### src/rtl/filter_pkg.sv
// Shared types and the window-code decode for the deglitch filter bank.
package filter_pkg;

  typedef enum logic [1:0] {
    FT_BYPASS = 2'b00,
    FT_RISE   = 2'b01,
    FT_FALL   = 2'b10,
    FT_BOTH   = 2'b11
  } filter_type_e;

  localparam int WIN_CODE_W = 4;

  // Window code to counter load value, clipped to what a cnt_w-bit counter can hold.
  function automatic int unsigned win_load(input logic [WIN_CODE_W-1:0] code,
                                           input int unsigned cnt_w);
    int unsigned l;
    int unsigned lmax;
    case (code)
      4'd0:    l = 3;
      4'd1:    l = 7;
      4'd2:    l = 15;
      4'd3:    l = 31;
      4'd4:    l = 47;
      4'd5:    l = 63;
      4'd6:    l = 127;
      4'd7:    l = 255;
      4'd8:    l = 511;
      4'd9:    l = 639;
      4'd10:   l = 767;
      4'd11:   l = 895;
      4'd12:   l = 1023;
      4'd13:   l = 1279;
      4'd14:   l = 1535;
      default: l = 2047;
    endcase
    lmax = (cnt_w >= 32) ? 32'hFFFF_FFFF : ((32'd1 << cnt_w) - 32'd1);
    return (l > lmax) ? lmax : l;
  endfunction

endpackage

### src/rtl/filter_channel.sv
// One deglitch channel: input delay reg, window counter, output reg and sticky status.
module filter_channel
  import filter_pkg::*;
#(
  parameter int CNT_W = 11
) (
  input  logic                  clk_i,
  input  logic                  rstn_i,
  input  logic [1:0]            i_type,
  input  logic [WIN_CODE_W-1:0] i_win,
  input  logic                  i_clr,
  input  logic                  i_din,
  output logic                  o_out,
  output logic                  o_status
);

  filter_type_e     w_type;
  filter_type_e     r_type_d;
  logic             r_din_d;
  logic             r_out;
  logic             r_status;
  logic [CNT_W-1:0] r_cnt;
  logic [CNT_W-1:0] w_cnt_nxt;
  logic [CNT_W-1:0] w_load;
  logic             w_out_nxt;
  logic             w_set;
  logic             w_busy;
  logic             w_expire;

  assign w_type   = filter_type_e'(i_type);
  assign w_load   = CNT_W'(win_load(i_win, CNT_W));
  assign w_busy   = (r_cnt != '0);
  assign w_expire = (r_cnt == CNT_W'(1));

  // Priority: mode change > abort/force > edge load > decrement.
  always_comb begin
    w_cnt_nxt = r_cnt;
    w_out_nxt = r_out;
    w_set     = 1'b0;
    if (w_type != r_type_d) begin
      w_cnt_nxt = '0;
      if (w_type == FT_BYPASS) w_out_nxt = i_din;
    end else begin
      case (w_type)
        FT_BYPASS: begin
          w_cnt_nxt = '0;
          w_out_nxt = i_din;
        end
        FT_RISE: begin
          if (!i_din) begin
            w_cnt_nxt = '0;
            w_out_nxt = 1'b0;
          end else if (!r_din_d) begin
            w_cnt_nxt = w_load;
          end else if (w_busy) begin
            w_cnt_nxt = r_cnt - CNT_W'(1);
            if (w_expire) begin
              w_out_nxt = 1'b1;
              w_set     = ~r_out;
            end
          end
        end
        FT_FALL: begin
          if (i_din) begin
            w_cnt_nxt = '0;
            w_out_nxt = 1'b1;
          end else if (r_din_d) begin
            w_cnt_nxt = w_load;
          end else if (w_busy) begin
            w_cnt_nxt = r_cnt - CNT_W'(1);
            if (w_expire) begin
              w_out_nxt = 1'b0;
              w_set     = r_out;
            end
          end
        end
        FT_BOTH: begin
          if (i_din == r_out) begin
            w_cnt_nxt = '0;
          end else if (i_din != r_din_d) begin
            w_cnt_nxt = w_load;
          end else if (w_busy) begin
            w_cnt_nxt = r_cnt - CNT_W'(1);
            if (w_expire) begin
              w_out_nxt = i_din;
              w_set     = 1'b1;
            end
          end
        end
      endcase
    end
  end

  always_ff @(posedge clk_i or negedge rstn_i) begin
    if (!rstn_i) begin
      r_type_d <= FT_BYPASS;
      r_din_d  <= 1'b0;
      r_cnt    <= '0;
      r_out    <= 1'b0;
      r_status <= 1'b0;
    end else begin
      r_type_d <= w_type;
      r_din_d  <= i_din;
      r_cnt    <= w_cnt_nxt;
      r_out    <= w_out_nxt;
      // A set in the same cycle as a clear strobe wins.
      r_status <= w_set | (r_status & ~i_clr);
    end
  end

  assign o_out    = r_out;
  assign o_status = r_status;

endmodule

### src/rtl/filter_bank.sv
// Multi-channel deglitch filter bank with sticky W1C status and a registered irq.
// Define FILTER_BANK_SYNC_EN to put a 2-flop synchroniser in front of every input.
module filter_bank
  import filter_pkg::*;
#(
  parameter int NUM_CH = 4,
  parameter int CNT_W  = 11
) (
  input  logic                         clk_i,
  input  logic                         rstn_i,
  input  logic [2*NUM_CH-1:0]          filter_type_i,
  input  logic [WIN_CODE_W*NUM_CH-1:0] window_size_i,
  input  logic [NUM_CH-1:0]            int_en_i,
  input  logic [NUM_CH-1:0]            int_clr_i,
  input  logic [NUM_CH-1:0]            data_in_i,
  output logic [NUM_CH-1:0]            data_out_o,
  output logic [NUM_CH-1:0]            int_status_o,
  output logic                         irq_o
);

  logic [NUM_CH-1:0][1:0]            w_type;
  logic [NUM_CH-1:0][WIN_CODE_W-1:0] w_win;
  logic [NUM_CH-1:0]                 w_din;
  logic [NUM_CH-1:0]                 w_status;
  logic                              r_irq;

  assign w_type = filter_type_i;
  assign w_win  = window_size_i;

`ifdef FILTER_BANK_SYNC_EN
  logic [NUM_CH-1:0] r_sync1;
  logic [NUM_CH-1:0] r_sync2;

  always_ff @(posedge clk_i or negedge rstn_i) begin
    if (!rstn_i) begin
      r_sync1 <= '0;
      r_sync2 <= '0;
    end else begin
      r_sync1 <= data_in_i;
      r_sync2 <= r_sync1;
    end
  end

  assign w_din = r_sync2;
`else
  assign w_din = data_in_i;
`endif

  for (genvar c = 0; c < NUM_CH; c++) begin : g_ch
    filter_channel #(
      .CNT_W (CNT_W)
    ) u_ch (
      .clk_i    (clk_i),
      .rstn_i   (rstn_i),
      .i_type   (w_type[c]),
      .i_win    (w_win[c]),
      .i_clr    (int_clr_i[c]),
      .i_din    (w_din[c]),
      .o_out    (data_out_o[c]),
      .o_status (w_status[c])
    );
  end

  always_ff @(posedge clk_i or negedge rstn_i) begin
    if (!rstn_i) r_irq <= 1'b0;
    else         r_irq <= |(w_status & int_en_i);
  end

  assign int_status_o = w_status;
  assign irq_o        = r_irq;

endmodule

### config.mk
export PLATFORM = asap7
export DESIGN_NAME = filter_bank
export DESIGN_NICKNAME = d
export VERILOG_FILES = /design/src/rtl/filter_pkg.sv /design/src/rtl/filter_channel.sv /design/src/rtl/filter_bank.sv
export SDC_FILE = /design/constraint.sdc
export NUM_CORES = 1
export LEC_CHECK = 0
export BUFFER_PORTS_ARGS = -buffer_cell BUFx4_ASAP7_75t_R
export CORE_ASPECT_RATIO = 1.4
export CORE_UTILIZATION = 61
export CORNER = TC
export CTS_CLUSTER_DIAMETER = 10
export CTS_CLUSTER_SIZE = 28
export DETAILED_ROUTE_END_ITERATION = 7
export PLACE_DENSITY = 0.83
export SLEW_MARGIN = 20
export SYNTH_ARGS = -nofsm -noshare
export SYNTH_HDL_FRONTEND = slang
export SYNTH_HIERARCHICAL = 1
export SYNTH_MINIMUM_KEEP_SIZE = 0
export SYNTH_SLANG_ARGS = --single-unit
### constraint.sdc
# times in ps, capacitances in fF
create_clock -name clk_i -period 360 [get_ports clk_i]
set_clock_uncertainty 15 [all_clocks]
set_input_delay 36 -clock clk_i [delete_from_list [all_inputs] [get_ports clk_i]]
set_output_delay 36 -clock clk_i [all_outputs]
set_load 2 [all_outputs]
Word level (Yosys, flattened, before mapping)

Memory sizes are Yosys's and may differ from the RTL's.
Index checks and enable logic that the tools add are counted.

Memories kept: 4
Flip-flop bits (word level): 65
Bits in read-only memories: 576
Output and inout port bits: 9
Word-level logic and storage cells: 291
Bits of input ports: 38

Memory list:

| name            | words | width | rd ports | clocked after Yosys merged registers in | write ports | line             | text |
|---|---|---|---|---|---|---|---|
| (no name shown) | 16    | 9     | 1        | 0                                       | 0           | filter_pkg.sv:18 | `case (code)` |
| (no name shown) | 16    | 9     | 1        | 0                                       | 0           | filter_pkg.sv:18 |  |
| (no name shown) | 16    | 9     | 1        | 0                                       | 0           | filter_pkg.sv:18 |  |
| (no name shown) | 16    | 9     | 1        | 0                                       | 0           | filter_pkg.sv:18 |  |

Add/sub/neg operators: 4
$lt $le $gt $ge: 4
Multiplexer cells: 156
Reduce and logical (&&, ||, !) cells: 13
Bitwise gates (word level): 17
Equal/unequal tests: 72

Operators by type and width:

| cell                                                                   | number |
|---|---|
| 11-bit 2-to-1 mux                                                      | 36 |
| 11-bit case mux with 4 select lines                                    | 4 |
| 32-bit by 11-bit > comparator with 1-bit output, second input constant | 4 |
| 1-bit 2-to-1 mux                                                       | 108 |
| 4-bit by 2-bit != test with 1-bit output, second input constant        | 20 |
| 11-bit by 1-bit == test with 1-bit output, second input constant       | 4 |
| 11-bit AND reduction                                                   | 4 |
| 11-bit nonzero test                                                    | 4 |
| 11-bit by 1-bit subtractor with 11-bit output, second input constant   | 4 |
| 3-bit by 1-bit != test with 1-bit output, second input constant        | 8 |
| 3-bit by 2-bit != test with 1-bit output, second input constant        | 8 |
| 2-bit == test, second input constant                                   | 8 |
| 4-bit != test, second input constant                                   | 4 |
| 1-bit case mux with 4 select lines                                     | 4 |
| 1-bit case mux with 3 select lines                                     | 4 |
| 2-bit by 1-bit == test with 1-bit output, second input constant        | 4 |
| 2-bit logical NOT                                                      | 4 |
| 2-bit != test                                                          | 4 |
| 2-bit != test, second input constant                                   | 4 |
| 1-bit inverter                                                         | 8 |
| 1-bit AND                                                              | 4 |
| 4-bit AND                                                              | 1 |
| 1-bit == test                                                          | 4 |
| 1-bit != test                                                          | 4 |
| 2 further kinds                                                        | 5 |

Longest topological paths before layout

Gate-level depths: netlist of run 1.

Depth in word-level cells: 8
Depth in mapped cells: 7
Depth with buffers taken out: 5

Hierarchy

The synthesis of run 1 kept the hierarchy.

By module, submodules not included:

| module                         | area each (um^2) | sequential area each (um^2) | times used | cells an instance |
|---|---|---|---|---|
| filter_channel at g_ch[2].u_ch | 19.858           | 6.065                       | 1          | 154 |
| filter_channel at g_ch[3].u_ch | 19.537           | 6.065                       | 1          | 153 |
| filter_channel at g_ch[0].u_ch | 19.129           | 6.065                       | 1          | 148 |
| filter_channel at g_ch[1].u_ch | 18.181           | 6.065                       | 1          | 137 |
| filter_bank                    | 0.758            | 0.379                       | 1          | 5 |

Worst setup path before layout of run 1

No wires, ideal clock.

Kind: register to register
Start: register g_ch[3].u_ch.r_cnt[2]
End: register g_ch[3].u_ch.r_cnt[9]
Setup time: 18.8 ps
Clock period less this slack: 266.7 ps
Data required time: 326.2 ps
Path buffers: 0
Slack: 93.3 ps
Cell stages (with the launch flop): 5
Arrival: 232.8 ps
Cells stage by stage: DFFASRHQNx1 AND5x2 AND4x2 AND5x1 OA21x2

Word-level cells in the longest chain between the ends: 6
Elaborated cells on any way between the ends: 11
Classes of those cells: add/sub: 1; mux: 9; reduce/logical: 1

Ends and longest elaborated chain:

| element                                                                              | line                                                             | text |
|---|---|---|
| from (decl)                                                                          | filter_channel.sv:22                                             | `logic [CNT_W-1:0] r_cnt;` |
| from (signal assigned)                                                               | filter_channel.sv:104                                            | `r_cnt <= w_cnt_nxt;` |
| 11-bit by 1-bit subtractor with 11-bit output or 11-bit nonzero test (tied branches) | n/a                                                              |  |
| 11-bit 2-to-1 mux (*)                                                                | filter_channel.sv:55, filter_channel.sv:69, filter_channel.sv:82 |  |
| 11-bit 2-to-1 mux (on tied branches)                                                 | filter_channel.sv:80, filter_channel.sv:67, filter_channel.sv:53 |  |
| 11-bit 2-to-1 mux (on tied branches)                                                 | filter_channel.sv:78, filter_channel.sv:64, filter_channel.sv:50 |  |
| 11-bit case mux with 4 select lines (*)                                              | filter_channel.sv:44                                             | `case (w_type)` |
| 11-bit 2-to-1 mux (*)                                                                | filter_channel.sv:40                                             | `if (w_type != r_type_d) begin` |
| net g_ch[3].u_ch.w_cnt_nxt[9]                                                        | filter_channel.sv:23                                             | `logic [CNT_W-1:0] w_cnt_nxt;` |

The timed path passes the listed nets; every way through them passes the cells marked *.
A chain may end at the register's enable or synchronous reset.

Worst setup path in the final report of run 1

Start: register g_ch[0].u_ch.r_cnt[2]
End: register g_ch[0].u_ch.r_cnt[8]

Word-level cells in the longest chain between the ends: 6
Elaborated cells on any way between the ends: 11
Classes of those cells: add/sub: 1; mux: 9; reduce/logical: 1

Ends and longest elaborated chain:

| element                                                                              | line |
|---|---|
| from (decl)                                                                          | filter_channel.sv:22 |
| from (signal assigned)                                                               | filter_channel.sv:104 |
| 11-bit by 1-bit subtractor with 11-bit output or 11-bit nonzero test (tied branches) | n/a |
| 11-bit 2-to-1 mux (*)                                                                | filter_channel.sv:55, filter_channel.sv:69, filter_channel.sv:82 |
| 11-bit 2-to-1 mux (on tied branches)                                                 | filter_channel.sv:80, filter_channel.sv:67, filter_channel.sv:53 |
| 11-bit 2-to-1 mux (on tied branches)                                                 | filter_channel.sv:78, filter_channel.sv:64, filter_channel.sv:50 |
| 11-bit case mux with 4 select lines (*)                                              | filter_channel.sv:44 |
| 11-bit 2-to-1 mux (*)                                                                | filter_channel.sv:40 |
| net g_ch[0].u_ch.w_cnt_nxt[8]                                                        | filter_channel.sv:23 |

Marked as above.

==> results by group, run 1 <==
Run status
  • Outcome: finished, violations left
  • Failing checks: negative hold slack

Layout
  • Area Growth Syn to Fin: 13.7%
  • FF/Latch Area: about 25 um^2
  • Nets@finish: approximately 750
  • Filler cells: 660
  • Antenna diode count: 0
  • Area occupied by multi-input gates: 46.2 um^2
  • Share of post-route cells with drive strength above 1: 0.427

Synthesis
  • Synth Warn #: 36
  • Main synth FF type: DFFASRHQNx1
  • Yosys reg bits: 65
  • Mapped Area: 77.5 um^2
  • Cells after Synth: ~600
  • Asr flop ratio synth: 1.00
  • Mapped Avg Cell Area: around 0.13 um^2
  • Synth unique cells: 46
  • Sequential element share of the synthesized area: 0.318

Clock tree
  • Clock Tree Root: BUFx4
  • CTS tree: built
  • Clk sinks: 65
  • CTS Buffer Depth: 2
  • Htree depth: 3
  • Worst skew pair latency: between 60 and 70 ps
  • Clock-pin transition on the worst setup and hold timing paths: around 23 ps
  • CTS Buf Count: 9

Setup path
  • Arrival time of the worst setup path: between 300 and 400 ps
  • Max FO, Critical Path: 8
  • Setup slack, reg-to-reg: roughly 75 ps
  • Kind of critical path: register to register
  • WP data required: roughly 410 ps
  • Startpoint Class: register
  • CP Capture Type: register

STA
  • Unrepaired setup endpoints after global routing: no
  • Hold_ws: -9.98 ps
  • Setup TNS: 0 ps
  • Max Slew Vio Count: 0
  • Max Clock Freq: 3510 MHz
  • Slew HR: 0.414
  • Final cycle utilization of the critical path: 0.791
  • Slack of the critical path: between 70 and 80 ps
  • Count of final setup violators: 0
  • Fin. Hold Viols: 16
  • Clock period minus worst slack: roughly 280 ps
  • Worst Max-Slew Pin Slew: 187 ps

Drt
  • Via count: 5,762
  • Post-DR wirelength/cell: 1.72 um
  • DRC: 0
  • DRT Pass-1 Iters: 4
  • Total Routed Length: 1390 um
  • DR vias/cell: 7.10
  • ANT nets after route: 0
  • DR iter-0 viols: 132

GRT
  • Grt ovf: 0
  • Largest net degree at the start of global routing: 66
  • First-pass GRT wire length: 2360 um
  • Vias in the first global route: 5,542
  • Total GRT Usage: 0.0996

Floorplan
  • Die Ht: 15.3 um
  • FP Rows: between 40 and 50
  • Core area: 125 um^2
  • Die area: 177 um^2
  • IO Count: 47
  • Initial core utilization: 0.620
  • Die Wd: 11.5 um

Placed design
  • IO buf count: 46
  • Final Wtd Congestion: 0.557
  • Dpl ws: 76.4 ps
  • Hpwl dp: 1050 um

Run
  • Max Cap Viol: 0

Pwr
  • Pwr Density: 6340 nW/um^2
  • Peak supply drop: 1900 uV
  • Cell leakage power: ~70 nW

Worst hold path
  • Worst hold-check path type: input pin to async pin
## final cells by class
type | instances | share of cell area
Tie cell | 65 | 0.0323
Clock inverter | 5 | 0.00497
Inverter | 56 | 0.0298
Timing Repair Buffer | 79 | 0.0806
Sequential cell | 65 | 0.280
Tap cell | 98 | 0.0325
Multi-Input combinational cell | 433 | 0.525
Clock buffer | 11 | 0.0151
## state kept, by name, indices dropped and copies added (netlist names)
register	flops
g_ch.u_ch/o_out	4
g_ch.u_ch/o_status	4
g_ch.u_ch/r_din_d	4
irq_o	1
g_ch.u_ch/r_cnt	44
g_ch.u_ch/r_type_d	8
## what timing repair did
| action | 4_1_cts | 5_1_grt |
|---|---|---|
| endpoints found under the hold margin | 84 | 0 |
| setup buffers | 0 | 0 |
| resized for setup | 0 | 0 |
| hold buffers | 33 | 0 |
## stage by stage
step	std cells	cell area [um^2]	hold WS (ps)	power (mW)	utilization
final	812	88.1	-9.98	0.559	0.704
after global routing	812	88.1	0.630	0.578	0.704
after CTS	812	88.1	0.287	0.559	0.704
after detailed placement	763	83.9	41.1	0.394	0.671
after global placement	763	83.9	41.2	0.391	0.671
after floorplan	657	80.1	-0.163	0.365	-
## worst paths after layout
| check | depth (start not counted) | end | start |
|---|---|---|---|
| max | 5 | g_ch[0].u_ch/r_cnt[8] | g_ch[0].u_ch/r_cnt[2] |
| max in group asynchronous | 2 | g_ch[0].u_ch/r_cnt[3] | rstn_i |
| max reg2reg | 5 | g_ch[0].u_ch/r_cnt[8] | g_ch[0].u_ch/r_cnt[2] |
| min reg2reg | 2 | g_ch[3].u_ch/o_status | g_ch[3].u_ch/o_status |
| min | 2 | g_ch[1].u_ch/r_cnt[9] | rstn_i |
| min in group clk_i | 4 | g_ch[2].u_ch/o_status | int_clr_i[2] |
## metal layers
layer / global-route usage / vias to the layer above / wire length [um]
M5: 0.0297 / 0 / 41
M2: 0.196 / 3161 / 453
M7: 0 / - / 0
M3: 0.230 / 299 / 787
M1: - / 2264 / -
M6: 0 / 0 / 0
M4: 0.0243 / 38 / 112
## kinds of logic after synthesis
logic type,synth area share
simple gates,0.271
compound gates,0.267
buf+inv,0.0823
flops,0.318
xor+xnor,0.0521
other cells,0.00282
fa+ha+maj,0.00678
## power breakdown
part | leakage [nW] | switching, mW | internal, mW
Clock | 2.20 | 0.0860 | 0.0747
Sequential | 9.86 | 0.0168 | 0.148
Combinational | 56.8 | 0.114 | 0.119
Total | 68.8 | 0.217 | 0.341
## critical path: stages, from the launching register on
cell and delay, ps:
DFFASRHQNx1 74, AND4x1 64, AND2x2 35, XNOR2x2 37
AO33x2 39, AND2x4 19
## Yosys cell counts, types with 3 or more instances
cell type    number  area, um^2
OR3x1            14        1.22
INVx2             4       0.233
AND2x2           48        4.20
AND5x1            3       0.350
AO22x1            6       0.787
BUFx2            15        1.09
AND4x2            5       0.583
NAND2x1          30        2.62
BUFx3            11       0.962
AND3x1           44        3.85
NAND3x1           7        1.12
OR4x1             7       0.714
TIEHIx1           5       0.219
XNOR2x2          15        2.41
OA211x2          17        1.98
AOI21x1          16        1.87
AND4x1           19        1.94
OR2x2             9       0.787
AO32x1           14        1.63
AO21x2            5       0.510
BUFx6f           10        1.46
INVx1            50        2.19
XOR2x2            8        1.28
OA31x2            4       0.875
MAJx2             4       0.525
OA21x2           70        7.14
AO33x2            4       0.583
AO21x1           44        3.85
DFFASRHQNx1      65        24.6
AND2x4            6       0.875
NOR2x1           15        1.31
## layout by cell type (no fill, tap or decap), types with 19 or more instances in the layout
master,count
INVx1,50
BUFx2,33
BUFx4,55
AND2x2,48
NAND2x1,30
AND4x1,19
AO21x1,44
DFFASRHQNx1,65
AND3x1,44
TIEHIx1,65
OA21x2,70
Power figures use the tool's default switching activity.
==> run 2, diff against run 1 <==
CORE_UTILIZATION = 55   (was 61)
PLACE_DENSITY = 0.79   (was 0.83)
clock period = 255 ps   (was 360 ps; I/O delays follow)
==> results by group, run 2 (synthesized netlist as in run 1, its figures left out) <==
Drt
  • DR iter-0 viols: between 100 and 150
  • DRC: 0
  • Total Routed Length: 1560 um
  • ANT nets after route: 0
  • Post-DR wirelength/cell: 1.68 um
  • Via count: around 6,300
  • DRT Pass-1 Iters: 4
  • DR vias/cell: 6.79

Setup path
  • Worst reg2reg path depth: 6
  • WP data required: 298 ps
  • Max FO, Critical Path: 6
  • Arrival time of the worst setup path: 306 ps
  • Kind of critical path: register to register
  • Delay-heaviest family, CP: compound AO/OA/AOI/OAI gates
  • Worst r2r src: g_ch[3].u_ch/r_din_d
  • Startpoint Class: register
  • Worst path cell trace: BUFx3, OR3x1, AO22x1, AO21x1, OA211x2, OA21x2
  • CP Buf/Inv Count: 1
  • Reg-to-Reg End: g_ch[3].u_ch/r_cnt[2]
  • Crit. Startpoint: g_ch[3].u_ch/r_din_d
  • CP Capture Type: register
  • Slowest CP cell: DFFASRHQNx1
  • CP Capture Point: g_ch[3].u_ch/r_cnt[2]
  • Setup slack, reg-to-reg: -8 ps
  • Largest stage delay on the critical path: 79 ps
  • Crit. path cell count: 6

Floorplan
  • IO Count: 47
  • Core area: 138 um^2
  • Die Ht: 16.0 um
  • Initial core utilization: 0.563
  • Die Wd: 12.0 um
  • Die area: 193 um^2
  • FP Rows: 51

Pwr
  • Clock power frac: 0.270
  • Seq pwr share: 0.261
  • Pint: roughly 0.56 mW
  • Sw Ratio: 0.357
  • Net Switching: 0.308 mW
  • Pwr Density: 8750 nW/um^2
  • Peak supply drop: roughly 3200 uV
  • Combinational share of power: 0.469
  • Cell leakage power: 86.8 nW

Clock tree
  • Htree depth: 3
  • Clock Tree Root: BUFx4
  • Worst skew pair latency: 62 ps
  • CTS Buffer Depth: 2
  • CTS Buf Count: 9
  • CTS tree: built
  • Clk sinks: 65
  • Clock-pin transition on the worst setup and hold timing paths: 21 ps

Layout
  • Largest regs: g_ch.u_ch/r_cnt x44, g_ch.u_ch/r_type_d x8
  • Area Growth Syn to Fin: 27.4%
  • Biggest register: g_ch.u_ch/r_cnt
  • Flip-flop count of the largest register after layout: 44
  • Antenna diode count: 0
  • Share of post-route cells with drive strength above 1: 0.513
  • Commonest non-fill, non-tap cells in the layout: BUFx3 (88), OA21x2 (70), DFFASRHQNx1 (65), TIEHIx1 (65), BUFx4 (55)
  • Filler cells: ~700
  • Fin area: 98.7 um^2
  • Nets@finish: about 860
  • Commonest non-fill, non-tap cell in the layout: BUFx3
  • Finished Layout Cells: a little over 900

GRT
  • First-pass GRT wire length: between 2000 and 3000 um
  • Largest net degree at the start of global routing: 37
  • Vias in the first global route: approximately 6,100
  • Total GRT Usage: 0.0979
  • Grt ovf: 0

Worst hold path
  • Worst hold-check path type: input pin to register
  • Hold depth: 3

STA
  • Unrepaired setup endpoints after global routing: yes
  • Worst Max-Slew Pin Slew: about 140 ps
  • Clock period minus worst slack: roughly 260 ps
  • Fin. Hold Viols: 0
  • Final cycle utilization of the critical path: 1.03
  • Count of final setup violators: 11
  • Max Clock Freq: ~3800 MHz
  • Max Slew Vio Count: 0
  • Slew HR: 0.565
  • Setup TNS: -23.9 ps
  • Slack of the critical path: -7.71 ps

Run status
  • Failing checks: negative setup slack
  • Outcome: finished, violations left

Placed design
  • Final Wtd Congestion: between 0.5 and 0.6
  • IO buf count: 46
  • Hpwl dp: 1150 um
  • Dpl cell area: 91.5 um^2
  • Placed Cells: between 800 and 900

Run
  • Max Cap Viol: 0
run 2: changes by cell type in the layout (fill, tap and decap cells not counted), moves of 2 or more:
cell,before,now
AND4x1,19,17
AND4x2,5,7
AO21x1,44,42
AO21x2,5,8
AO32x2,0,3
BUFx2,33,52
BUFx3,0,88
BUFx6f,0,6
INVx4,3,0
run 2: per-layer routing:
metal,wire [um],vias up,GRT usage
M7,0,-,0
M6,0,0,0
M5,45,0,0.0258
M4,118,43,0.0218
M3,888,371,0.234
M2,507,3394,0.188
M1,-,2504,-
run 2: repair_timing:
| item | in CTS | in global routing |
|---|---|---|
| hold buffers | 45 | 7 |
| setup buffers | 4 | 10 |
| gates resized for setup | 6 | 3 |
| pin swaps | 11 | 32 |
| cloned | 2 | 1 |
| hold endpoints to repair | 91 | 7 |
| endpoints found under the setup margin | 20 | 28 |
run 2: power groups by stage:
stage / registers, mW / clock network (mW) / logic, mW
after floorplan: 0.233 / 0 / 0.283
after global placement: 0.230 / 0 / 0.368
after CTS: 0.225 / 0.233 / 0.390
after global routing: 0.227 / 0.243 / 0.421
after detailed placement: 0.231 / 0 / 0.371
final: 0.225 / 0.233 / 0.405
run 2: area by class of cell:
| cell class | instances | area (um^2) | area share |
|---|---|---|---|
| tie cells | 65 | 2.84 | 0.0288 |
| clock buffers | 13 | 1.71 | 0.0173 |
| multi-input cells | 436 | 46.7 | 0.474 |
| well taps | 102 | 2.97 | 0.0301 |
| inverters | 56 | 2.64 | 0.0267 |
| repair buffers | 192 | 17.1 | 0.173 |
| flip-flops and latches | 65 | 24.6 | 0.250 |
| clock inverters | 1 | 0.0729 | 0.000739 |
run 2: how the worst min path moves through the flow:
stage / start / end
3_5_place_dp: filter_type_i[5] / g_ch[2].u_ch/r_type_d[1]
6_report: data_in_i[0] / g_ch[0].u_ch/r_din_d
2_1_floorplan: rstn_i / g_ch[0].u_ch/o_out
4_1_cts: filter_type_i[4] / g_ch[2].u_ch/r_type_d[0]
5_1_grt: int_en_i[1] / irq_o
3_3_place_gp: filter_type_i[5] / g_ch[2].u_ch/r_type_d[1]
run 2: per-stage QoR:
step                hold WS (ps)  setup WS, ps   util  power, mW
floorplan                  -10.7         -6.96      -      0.516
global placement            26.4         -3.53  0.665      0.598
detailed placement          26.7         -7.45  0.665      0.602
CTS                        0.182         -6.25  0.706      0.848
global route               0.237         -12.7  0.717      0.890
finish                      3.01         -7.71  0.717      0.864
run 2: worst register-to-register path: stages (launching register included):
cell and delay [ps]:
DFFASRHQNx1 79, BUFx3 30, OR3x1 28, AO22x1 26, AO21x1 25, OA211x2 33, OA21x2 24
==> run 3, diff against run 2 <==
==> constraint.sdc (replaced) <==
# times in ps, capacitances in fF
create_clock -name clk_i -period 255 [get_ports clk_i]
set_clock_uncertainty 15 [all_clocks]
set_input_delay 51 -clock clk_i [delete_from_list [all_inputs] [get_ports clk_i]]
set_output_delay 51 -clock clk_i [all_outputs]
set_load 2 [all_outputs]
==> results by group, run 3 (synthesized netlist as in run 1, its figures left out) <==
Drt
  • DR vias/cell: 6.81
  • DRT Pass-1 Iters: 4
  • Wire length on M4: 119 um
  • Via count: 6,241
  • DRC: 0
  • DR iter-0 viols: 166
  • Wire length on M2: 500 um
  • Post-DR wirelength/cell: 1.75 um
  • DR top layer: M5
  • M3 wire length: between 900 and 1000 um
  • Total Routed Length: 1600 um
  • ANT nets after route: 0

Setup path
  • Setup slack, reg-to-reg: -11 ps
  • Most frequent CP cell: OA21x2
  • Worst r2r src: g_ch[0].u_ch/o_out
  • CP Capture Type: register
  • Largest stage delay on the critical path: 78 ps
  • Kind of critical path: register to register
  • Worst path cell trace: BUFx3, OA21x2, AO32x2, OA211x2, OA21x2
  • Startpoint Class: register
  • Max FO, Critical Path: 5
  • WP data required: 298 ps
  • Slowest CP cell: DFFASRHQNx1
  • Reg-to-Reg End: g_ch[0].u_ch/r_cnt[7]
  • Arrival time of the worst setup path: 309 ps
  • Worst reg2reg path depth: 5

Floorplan
  • Die Ht: 16.0 um
  • FP Rows: slightly above 50
  • Initial core utilization: 0.563
  • IO Count: 47
  • Die Wd: between 10 and 15 um
  • Die area: around 190 um^2
  • Core area: 138 um^2

Layout
  • Biggest register: g_ch.u_ch/r_cnt
  • Area Growth Syn to Fin: 27.3%
  • Largest regs: g_ch.u_ch/r_cnt x44, g_ch.u_ch/r_type_d x8
  • Finished Core Util: 0.717
  • Nets@finish: roughly 850
  • Share of post-route cells with drive strength above 1: 0.510
  • Filler cells: ~700
  • Flip-flop count of the largest register after layout: 44
  • Commonest non-fill, non-tap cell in the layout: BUFx3
  • Commonest non-fill, non-tap cells in the layout: BUFx3 (110), OA21x2 (70), DFFASRHQNx1 (65), TIEHIx1 (65), BUFx4 (52)
  • Antenna diode count: 0

Clock tree
  • Clock-pin transition on the worst setup and hold timing paths: 22 ps
  • CTS Buf Count: 9
  • Htree depth: 3
  • Clk sinks: 65
  • Clock Tree Root: BUFx4
  • CTS Buffer Depth: 2
  • Worst skew pair latency: ~63 ps
  • CTS tree: built

STA
  • Slew HR: 0.469
  • Max Slew Vio Count: 0
  • Hold_ws: 2.78 ps
  • Clock period minus worst slack: 266 ps
  • Fin. Hold Viols: 0
  • Worst Max-Slew Pin Slew: 170 ps
  • Count of final setup violators: 13
  • Unrepaired setup endpoints after global routing: yes
  • Max Clock Freq: around 3800 MHz
  • Final cycle utilization of the critical path: 1.04
  • Slack of the critical path: -11.0 ps

Worst hold path
  • Hold_sp: int_clr_i[1]
  • Worst hold-check path type: input pin to register
  • Worst-case hold path end point: g_ch[1].u_ch/o_status
  • Hold depth: 3

Run status
  • Outcome: finished, violations left
  • Failing checks: negative setup slack

Pwr
  • Pwr Density: 8920 nW/um^2
  • Peak supply drop: around 2800 uV
  • Cell leakage power: 87.3 nW

Placed design
  • Final Wtd Congestion: 0.542
  • IO buf count: 46
  • Hpwl dp: 1230 um

GRT
  • Grt ovf: 0
  • Vias in the first global route: 5,960
  • First-pass GRT wire length: 2600 um
  • Total GRT Usage: 0.0999
  • Largest net degree at the start of global routing: 66

Run
  • Max Cap Viol: 0
run 3: cell count changes in the layout (fill, tap and decap cells not counted), moves of 2 or more:
cell	before	now
BUFx2	52	12
BUFx3	88	110
BUFx6f	6	11
BUFx4	55	52
NAND2x1	30	28
NAND2x2	2	4
run 3: timing repair:
action,CTS,global route
setup buffers,12,7
setup endpoints to repair,25,34
endpoints found under the hold margin,13,4
cloned,3,1
gates resized for setup,9,13
pin swaps,10,27
hold buffers,7,4
run 3: layout make-up:
class                      count  area [um^2]  area share
multi-input combinational    437         47.1       0.478
timing repair buffer         176         16.5       0.168
tap                          102         2.97      0.0302
sequential                    65         24.6       0.250
inverter                      56         2.68      0.0272
clock buffer                  14         1.75      0.0177
tie                           65         2.84      0.0288
clock inverter                 1       0.0729    0.000739
run 3: worst max-delay path: cells and delay by family (launching register included):
kind                   cells  cell delay (ps)
AO/OA/AOI/OAI              4              136
flip-flops                 1               78
buffers and inverters      1               31
run 3: worst max path at each step:
stage	slack, ps	to	cells after the start	start
finish	-11	g_ch[0].u_ch/r_cnt[7]	5	g_ch[0].u_ch/o_out
global route	-15	g_ch[0].u_ch/r_cnt[7]	5	g_ch[0].u_ch/o_out
CTS	-9	g_ch[3].u_ch/r_cnt[2]	6	g_ch[3].u_ch/r_din_d
detailed placement	-11	g_ch[0].u_ch/r_cnt[2]	5	g_ch[0].u_ch/o_out
global placement	-7	g_ch[0].u_ch/r_cnt[7]	6	filter_type_i[1]
floorplan	-7	g_ch[0].u_ch/r_cnt[8]	6	g_ch[0].u_ch/r_cnt[2]
run 3: power breakdown:
group | leakage (nW) | internal (mW) | switching, mW | total (mW)
logic | 75.1 | 0.229 | 0.196 | 0.425
clock network | 2.31 | 0.127 | 0.106 | 0.233
registers | 9.86 | 0.209 | 0.0124 | 0.222
run 3: layer usage:
layer  vias to the layer above  global-route usage
M1                        2476                   -
M2                        3421               0.186
M3                         305               0.244
M4                          39              0.0239
M5                           0              0.0246
M6                           0                   0
M7                           -                   0
run 3: metrics by stage:
step	cell area (um^2)	total power [mW]	instances	setup TNS (ps)	setup slack [ps]
3_3_place_gp	93.5	0.608	870	-39.5	-6.80
2_1_floorplan	80.1	0.516	657	-31.5	-6.96
6_report	98.6	0.880	916	-62.2	-11.0
4_1_cts	97.2	0.862	904	-41.2	-9.31
5_1_grt	98.6	0.906	916	-162	-15.2
3_5_place_dp	93.5	0.613	870	-125	-11.5
